===== src/rtl/window3x3_pad.sv =====
// 3x3 window former with border padding.
// Takes one vertical column (top/mid/bot taps) per beat from the padded line buffer
// and emits one 3x3 window per pixel centred on the mid tap. Out-of-frame pixels are
// replaced by PAD_VALUE. One in_ready bubble per line lets the right-edge window
// (whose right column is padding) be produced without an incoming column.
module window3x3_pad #(
    parameter int DATA_WIDTH   = 8,
    parameter int LINE_WORDS   = 10,
    parameter int FRAME_HEIGHT = 8,
    parameter int PAD_VALUE    = 0
) (
    input  logic                    clk,
    input  logic                    rst_n,
    input  logic                    frame_start,
    input  logic                    in_valid,
    output logic                    in_ready,
    input  logic [DATA_WIDTH-1:0]   in_top,
    input  logic [DATA_WIDTH-1:0]   in_mid,
    input  logic [DATA_WIDTH-1:0]   in_bot,
    output logic [9*DATA_WIDTH-1:0] out_window,
    output logic                    out_valid,
    output logic                    out_sol,
    output logic                    out_eol,
    output logic                    out_eof
);

    localparam int CW = $clog2(LINE_WORDS);
    localparam int RW = $clog2(FRAME_HEIGHT);
    localparam logic [CW-1:0]         COL_LAST = CW'(LINE_WORDS - 1);
    localparam logic [RW-1:0]         ROW_LAST = RW'(FRAME_HEIGHT - 1);
    localparam logic [DATA_WIDTH-1:0] PAD      = DATA_WIDTH'(PAD_VALUE);

    typedef enum logic {
        ST_RUN   = 1'b0,
        ST_FLUSH = 1'b1
    } state_t;

    // Column layout: index 2 = top (row r-1), 1 = mid (row r), 0 = bot (row r+1).
    typedef logic [2:0][DATA_WIDTH-1:0] column_t;

    state_t                  state_reg, state_next;
    logic [CW-1:0]           col_reg, col_next;
    logic [RW-1:0]           row_reg, row_next;
    column_t                 l_reg, l_next;
    column_t                 c_reg, c_next;
    logic [9*DATA_WIDTH-1:0] win_reg, win_next;
    logic                    valid_reg, valid_next;
    logic                    sol_reg, sol_next;
    logic                    eol_reg, eol_next;
    logic                    eof_reg, eof_next;

    logic                    beat;
    logic [RW-1:0]           mask_row;
    column_t                 tap_in;
    logic [2:0]              tap_pad;
    column_t                 n_col;
    column_t                 pad_col;
    logic [9*DATA_WIDTH-1:0] win_run;
    logic [9*DATA_WIDTH-1:0] win_flush;

    assign in_ready = (state_reg == ST_RUN);
    assign beat     = in_valid && in_ready;

    // A frame_start beat is row 0 regardless of where the counters were.
    assign mask_row = frame_start ? '0 : row_reg;
    assign tap_in   = {in_top, in_mid, in_bot};
    assign tap_pad  = {(mask_row == '0), 1'b0, (mask_row == ROW_LAST)};
    assign pad_col  = {PAD, PAD, PAD};

    generate
        for (genvar gi = 0; gi < 3; gi++) begin : g_tap
            // Replace the tap that falls above/below the frame with padding.
            assign n_col[gi] = tap_pad[gi] ? PAD : tap_in[gi];

            // Window row gi (0 = top) is tap index 2-gi taken from L, C and the right column.
            assign win_run[(2-gi)*3*DATA_WIDTH +: 3*DATA_WIDTH] =
                {l_reg[2-gi], c_reg[2-gi], n_col[2-gi]};
            assign win_flush[(2-gi)*3*DATA_WIDTH +: 3*DATA_WIDTH] =
                {l_reg[2-gi], c_reg[2-gi], PAD};
        end
    endgenerate

    // Next-state logic: column shifting, window capture, counters and flush sequencing.
    always_comb begin
        state_next = state_reg;
        col_next   = col_reg;
        row_next   = row_reg;
        l_next     = l_reg;
        c_next     = c_reg;
        win_next   = win_reg;
        valid_next = 1'b0;
        sol_next   = sol_reg;
        eol_next   = eol_reg;
        eof_next   = eof_reg;

        if (frame_start) begin
            // Restart the frame; any pending flush is abandoned.
            state_next = ST_RUN;
            col_next   = '0;
            row_next   = '0;
            if (beat) begin
                c_next   = n_col;
                l_next   = pad_col;
                col_next = CW'(1);
            end
        end else begin
            case (state_reg)
                ST_RUN: begin
                    if (beat) begin
                        if (col_reg == '0) begin
                            // First column of a line: nothing to emit yet, left edge is padding.
                            c_next   = n_col;
                            l_next   = pad_col;
                            col_next = CW'(1);
                        end else begin
                            win_next   = win_run;
                            valid_next = 1'b1;
                            sol_next   = (col_reg == CW'(1));
                            eol_next   = 1'b0;
                            eof_next   = 1'b0;
                            l_next     = c_reg;
                            c_next     = n_col;
                            if (col_reg == COL_LAST) begin
                                state_next = ST_FLUSH;
                            end else begin
                                col_next = col_reg + CW'(1);
                            end
                        end
                    end
                end
                ST_FLUSH: begin
                    // Right-edge window: no incoming column, right side is padding.
                    win_next   = win_flush;
                    valid_next = 1'b1;
                    sol_next   = 1'b0;
                    eol_next   = 1'b1;
                    eof_next   = (row_reg == ROW_LAST);
                    col_next   = '0;
                    row_next   = (row_reg == ROW_LAST) ? '0 : row_reg + RW'(1);
                    state_next = ST_RUN;
                end
                default: begin
                    state_next = ST_RUN;
                end
            endcase
        end
    end

    // State and output registers with asynchronous active-low reset.
    always_ff @(posedge clk or negedge rst_n) begin
        if (!rst_n) begin
            state_reg <= ST_RUN;
            col_reg   <= '0;
            row_reg   <= '0;
            l_reg     <= {PAD, PAD, PAD};
            c_reg     <= {PAD, PAD, PAD};
            win_reg   <= '0;
            valid_reg <= 1'b0;
            sol_reg   <= 1'b0;
            eol_reg   <= 1'b0;
            eof_reg   <= 1'b0;
        end else begin
            state_reg <= state_next;
            col_reg   <= col_next;
            row_reg   <= row_next;
            l_reg     <= l_next;
            c_reg     <= c_next;
            win_reg   <= win_next;
            valid_reg <= valid_next;
            sol_reg   <= sol_next;
            eol_reg   <= eol_next;
            eof_reg   <= eof_next;
        end
    end

    assign out_window = win_reg;
    assign out_valid  = valid_reg;
    assign out_sol    = sol_reg;
    assign out_eol    = eol_reg;
    assign out_eof    = eof_reg;

endmodule

===== config.mk =====
export PLATFORM = ihp-sg13g2
export DESIGN_NAME = window3x3_pad
export DESIGN_NICKNAME = d
export VERILOG_FILES = /design/src/rtl/window3x3_pad.sv
export SDC_FILE = /design/constraint.sdc
export NUM_CORES = 1
export LEC_CHECK = 0
export BUFFER_PORTS_ARGS = -buffer_cell sg13g2_buf_1
export CAP_MARGIN = 20
export CORE_UTILIZATION = 50
export DETAILED_ROUTE_END_ITERATION = 8
export GPL_TIMING_DRIVEN = 0
export PLACE_DENSITY = 0.74
export SKIP_CTS_REPAIR_TIMING = 1
export SLEW_MARGIN = 20
export SYNTH_ARGS = -nofsm -noshare
export SYNTH_HDL_FRONTEND = slang
export SYNTH_SLANG_ARGS = --single-unit

===== constraint.sdc =====
create_clock -name clk -period 2.9 [get_ports clk]
set_clock_uncertainty 0.1 [all_clocks]
set_input_delay 0.29 -clock clk [delete_from_list [all_inputs] [get_ports clk]]
set_output_delay 0.29 -clock clk [all_outputs]
set_load 0.005 [all_outputs]

==> flow_summary.json, run 1 <==
{
  "status": "finished with violations",
  "failed_checks": "fanout limit",
  "multi_input_area_sq_mm": 0.003148,
  "p_leak_uw": 0.5478,
  "tightest_slew_ns": 0.2913,
  "cts.sinks": 132,
  "timing.final.crit_share": 0.5048,
  "synth.area.top_cells": "dfrbpq_1 (62%), mux2_1 (13%), nand2_1 (4.1%), o21ai_1 (3.1%), a221oi_1 (2.2%)",
  "netSwitchingFraction": 0.1692,
  "yosysMostFrequentCell": "dfrbpq_1",
  "first_global_vias": 4494,
  "cts_buffer_depth": 3,
  "num_tap_cells": 0,
  "drc_errors": 0,
  "vdd_drop_max_mv": 8.302,
  "synth_common_cells": "dfrbpq_1 (132), mux2_1 (73), nand2_1 (59)",
  "io_pins": 105,
  "hold_violations": 0,
  "vias": 4197,
  "track_usage": 0.09041,
  "synth_seq_cells": 132,
  "cts_tree": "built",
  "slew_headroom": 0.8838,
  "fillers": 919,
  "max_cap_viol_count": 0,
  "seq_area_frac_synth": 0.6230,
  "fmax_ghz": 0.6832,
  "critPathLaunch": "col_reg[1]",
  "initial_core_util": 0.5171,
  "postSynthCellCount": 469,
  "drt_iter0_markers": 258,
  "grt_pass1_wl_mm": 32.29,
  "area_growth_pct": 25.55,
  "synth_top_cell_by_area": "dfrbpq_1",
  "drtAntennaViolNets": 0,
  "pwr-share-comb": 0.073,
  "first_pass_iters": 5,
  "worstReg2RegStart": "col_reg[1]",
  "grt_max_degree": 17,
  "drive_above_1_share": 0.1169,
  "row_count": 37,
  "finalWirelength_mm": 20.98,
  "die_w_um": 179.1,
  "design.die.area_sq_mm": 0.03207,
  "min-delay-start": "in_mid[7]",
  "fin_crit_ns": 1.464,
  "synth_area_sq_mm": 0.01038,
  "drv_slew": 0,
  "clkSlewWorstSetupHoldPaths_ns": 0.03,
  "synth_fp_nets": 497,
  "cp.required_ns": 3.04,
  "clk_latency_ns": 0.36,
  "critPathMaxStageDelay_ns": 0.21,
  "layout.nets": 702,
  "critPathCaptureType": "flip-flop",
  "switchingPower_uw": 929.5,
  "cp_cell_sequence": "buf_8 -> nor4_2 -> o21ai_1 -> buf_4 -> buf_16 -> buf_1 -> mux2_1",
  "place_congestion": 0.4859,
  "hold_class": "input pin to flip-flop",
  "synthFlopType": "dfrbpq_1",
  "overflow": 0,
  "final_util": 0.6493,
  "seq_power_share": 0.509,
  "p_int_uw": 4565,
  "ff2ff_setup_slack_ns": 1.44,
  "ys_warn_count": 1,
  "setup_violations": 0,
  "cts.htree.levels": 5,
  "synth_top_area_frac": 0.6230,
  "worst_ep_arrival_time_ns": 1.60,
  "root_buffer": "buf_8",
  "largest_register_ffs": 72,
  "rsz0062_at_grt": "no",
  "seqCellArea_sq_mm": 0.006467,
  "clockPowerShare": 0.418,
  "via_per_inst": 6.209,
  "crit_type": "flip-flop to flip-flop",
  "synth_cell_types": 29,
  "drv_fanout": 1,
  "syn_avg_cell_area_sq_um": 22.13,
  "wl_per_cell_um": 31.03,
  "power_density_mw_per_mm2": 421.6,
  "die_h_um": 179.1,
  "cts_buffers": 49,
  "final_cell_area_sq_mm": 0.01303,
  "crit_buf_inv": 4,
  "worst_path_dominant_cell_family": "buffers and inverters",
  "design.core.area_sq_mm": 0.02007,
  "critical_path.startpoint_type": "flip-flop",
  "antenna_found_initial": 0,
  "portBuffers": 102,
  "postPlaceCellArea_sq_mm": 0.01149,
  "diodes": 0,
  "dp.final_hpwl_mm": 15.79,
  "cp_slowest_cell": "nor4_2",
  "critPathMaxFanout": 8
}
## per-stage QoR
stage / cells / setup WS [ns] / TNS, ns / total power (uW) / hold slack (ns)
5_1_grt: 676 / 1.343 / 0 / 5667 / 0.01241
2_1_floorplan: 469 / 1.712 / 0 / 3013 / 0.1623
3_5_place_dp: 622 / 1.182 / 0 / 3220 / 0.1764
4_1_cts: 675 / 1.421 / 0 / 5518 / -0.008366
6_report: 676 / 1.436 / 0 / 5495 / 0.01857
3_3_place_gp: 571 / -0.7662 / -95.91 / 3208 / 0.1712
## cell type report
class,instances,area share
flip-flops and latches,132,0.4962
multi-input cells,261,0.2415
clock buffers,49,0.1154
repair buffers,154,0.08645
plain buffers,37,0.04246
inverters,39,0.01629
clock inverters,4,0.001671
## tightest hold or removal path, delay by kind of cell
| family | cells | cell delay [ns] |
|---|---|---|
| AND/OR/NAND/NOR | 1 | 0.04 |
| buffers and inverters | 1 | 0.07 |
| AO/OA/AOI/OAI | 1 | 0.04 |
## final timing paths
check	to	cells after the start
max	out_window[41]	7
min	out_window[31]	3
max reg2reg	out_window[41]	7
min reg2reg	l_reg[5]	2
max in group asynchronous	out_window[66]	5
min in group asynchronous	out_window[46]	2
## layout by cell type (no fill, tap or decap), types with 2 or more instances in the layout
cell | Yosys | final
nand2_1 | 59 | 59
buf_4 | 5 | 5
nor3_2 | 2 | 2
o21ai_1 | 36 | 36
nor3_1 | 8 | 8
nand3_1 | 2 | 2
xor2_1 | 3 | 3
inv_1 | 39 | 43
a21oi_1 | 12 | 12
nor2b_1 | 4 | 4
nand2b_1 | 3 | 3
or2_1 | 2 | 2
buf_16 | 5 | 21
buf_2 | 14 | 14
mux2_1 | 73 | 73
dfrbpq_1 | 132 | 132
nor2_1 | 7 | 7
nand4_1 | 9 | 9
a21o_1 | 16 | 16
buf_1 | 11 | 164
a221oi_1 | 16 | 16
xnor2_1 | 2 | 2
buf_8 | 2 | 35
or4_1 | 2 | 2
## layer usage
metal,part of all wire,wire length [um],GRT usage
Metal2,0.55,11530,0.2282
Metal3,0.42,8757,0.1391
Metal4,0.030,620,0.002814
Metal5,0.0032,68,0.001005
## power by group through the flow
stage,sequential (uW),clock [uW],combinational [uW]
4_1_cts,2800,2310,412
3_5_place_dp,2820,0,405
6_report,2800,2290,402
2_1_floorplan,2800,0,214
5_1_grt,2820,2400,447
3_3_place_gp,2830,0,376
## kinds of logic (layout without fill, tap and decap cells)
| kind of cell | Yosys count | in the layout | synth area share |
|---|---|---|---|
| AOI/OAI and AO/OA | 80 | 80 | 0.08390 |
| muxes | 73 | 73 | 0.1276 |
| buffers and inverters | 76 | 283 | 0.07376 |
| xor gates and xnor gates | 5 | 5 | 0.006992 |
| DFF | 132 | 132 | 0.6230 |
| and+or+nand+nor | 103 | 103 | 0.08478 |
Note: power is estimated with default switching activity, not from simulation.
==> run 2, diff against run 1 <==
Settings changed: ABC_AREA set to 1.
Clock period 2.9 ns to 1.5 ns, I/O delays scaled along.
==> flow_summary.json, run 2 <==
{
  "fin_tns_setup_ns": 0,
  "dp.final_hpwl_mm": 16.72,
  "drive_above_1_share": 0.1300,
  "drtAntennaViolNets": 0,
  "cts_tree": "built",
  "synth_top_area_frac": 0.6258,
  "max_cap_viol_count": 0,
  "drc_errors": 0,
  "status": "finished with violations",
  "postPlaceCellArea_sq_mm": 0.01147,
  "hold_class": "input pin to flip-flop",
  "first_pass_iters": 4,
  "drt_iter0_markers": 277,
  "portBuffers": 103,
  "wl_per_cell_um": 27.52,
  "tightest_slew_ns": 0.3432,
  "power_density_mw_per_mm2": 795.5,
  "critPathMaxFanout": 8,
  "seq_area_frac_synth": 0.6258,
  "synth_cell_types": 18,
  "diodes": 0,
  "p_leak_uw": 0.5105,
  "setup_violations": 0,
  "hold_violations": 0,
  "timing.final.crit_share": 0.9279,
  "drv_slew": 0,
  "root_buffer": "buf_8",
  "clk_latency_ns": 0.37,
  "overflow": 0,
  "final_util": 0.6736,
  "synth_seq_cells": 132,
  "p_int_uw": 8835,
  "postSynthCellCount": 594,
  "io_pins": 105,
  "synth_top_cell_by_area": "dfrbpq_1",
  "clockPowerShare": 0.417,
  "synth_area_sq_mm": 0.01033,
  "worst_ep_arrival_time_ns": 1.54,
  "stdcell_count": 831,
  "netSwitchingFraction": 0.1757,
  "critPathCaptureType": "flip-flop",
  "ys_warn_count": 1,
  "clkSlewWorstSetupHoldPaths_ns": 0.02,
  "area_growth_pct": 30.41,
  "fin_crit_ns": 1.392,
  "failed_checks": "fanout limit",
  "finalWirelength_mm": 22.87,
  "layout_commonest_cell": "nand2_1",
  "layout.nets": 857,
  "track_usage": 0.09653,
  "synth_common_cells": "nand2_1 (276), dfrbpq_1 (132), nand3_1 (76)",
  "grt_max_degree": 17,
  "critical_path.startpoint_type": "input pin",
  "num_tap_cells": 0,
  "cts.htree.levels": 5,
  "dp_cells": 751,
  "initial_core_util": 0.5165,
  "design.die.area_sq_mm": 0.03195,
  "largest_register_ffs": 72,
  "design.core.area_sq_mm": 0.02001,
  "synth_fp_nets": 622,
  "place_congestion": 0.5341,
  "fillers": 954,
  "vdd_drop_max_mv": 23.02,
  "crit_type": "input pin to flip-flop",
  "switchingPower_uw": 1884,
  "antenna_found_initial": 0,
  "final_cell_area_sq_mm": 0.01348,
  "yosysMostFrequentCell": "nand2_1",
  "pwr-share-comb": 0.073,
  "slew_headroom": 0.8631,
  "via_per_inst": 5.795,
  "rsz0062_at_grt": "no",
  "fmax_ghz": 0.7184,
  "drv_fanout": 1,
  "syn_avg_cell_area_sq_um": 17.40,
  "first_global_vias": 4932,
  "die_h_um": 178.8,
  "grt_pass1_wl_mm": 34.44,
  "power_uw": 10720,
  "synth.area.top_cells": "dfrbpq_1 (63%), nand2_1 (19%), nand3_1 (6.7%), buf_2 (1.8%), nor2b_1 (1.6%)",
  "mostFrequentLayoutCells": "nand2_1 (276), buf_1 (151), dfrbpq_1 (132), nand3_1 (76), buf_8 (39)",
  "die_w_um": 178.8,
  "seq_power_share": 0.509,
  "cp.required_ns": 1.64,
  "synthFlopType": "dfrbpq_1",
  "cts_buffer_depth": 3,
  "row_count": 37,
  "cts.sinks": 132,
  "cts_buffers": 49,
  "vias": 4816
}
## run 2: per-stage QoR
step,hold slack [ns],setup slack [ns]
2_1_floorplan,0.1470,0.5268
3_3_place_gp,0.1754,-2.050
3_5_place_dp,0.1760,-0.2305
4_1_cts,-0.2024,-0.1239
5_1_grt,0.03491,0.009559
6_report,0.03405,0.1081
## run 2: layer usage
layer	vias up	routed length, um	GRT usage
Metal1	2469	-	-
Metal4	0	722	0.001839
Metal5	-	0	0
Metal3	110	9863	0.1474
Metal2	2237	12290	0.2474
## run 2: kinds of logic after synthesis
group / synth area share
buffers and inverters: 0.05040
flip-flops: 0.6258
multiplexers: 0.01405
AO/OA/AOI/OAI: 0.002634
AND/OR/NAND/NOR: 0.3071
## run 2: area by class of cell
type,count,area [sq um],share of cell area
inverters,11,59.88,0.004443
clock buffers,49,1504,0.1116
multi-input cells,414,3349,0.2486
clock inverters,4,21.77,0.001616
repair buffers,184,1613,0.1197
flip-flops and latches,132,6467,0.4799
plain buffers,37,460.9,0.03420
## run 2: worst paths after layout
check / start / end / slack (ns) / depth (start not counted)
min in group asynchronous: rst_n / out_window[33] / 0.06 / 2
max in group asynchronous: rst_n / l_reg[20] / 0.54 / 5
hold / removal: frame_start / state_reg / 0.03 / 3
setup reg to reg: col_reg[3] / out_window[0] / 0.14 / 10
hold reg to reg: l_reg[3] / out_window[19] / 0.18 / 2
setup / recovery: in_valid / out_window[27] / 0.11 / 13
## run 2: worst max-delay path, cell delays in order
cell and delay [ns]:
dlygate4sd3_1 0.35, buf_1 0.10, inv_1 0.08, nor2_2 0.06
nand2_1 0.08, buf_8 0.10, nor2_2 0.08, buf_8 0.09
buf_4 0.12, buf_8 0.09, buf_2 0.12, nand2_1 0.07
nand2_1 0.04
## run 2: power groups by stage
stage | combinational (uW) | clock [uW] | sequential [uW]
after CTS | 750 | 4500 | 5460
final | 787 | 4470 | 5460
after detailed placement | 741 | 0 | 5490
after global placement | 686 | 0 | 5520
after global routing | 881 | 4680 | 5490
after floorplan | 340 | 0 | 5460
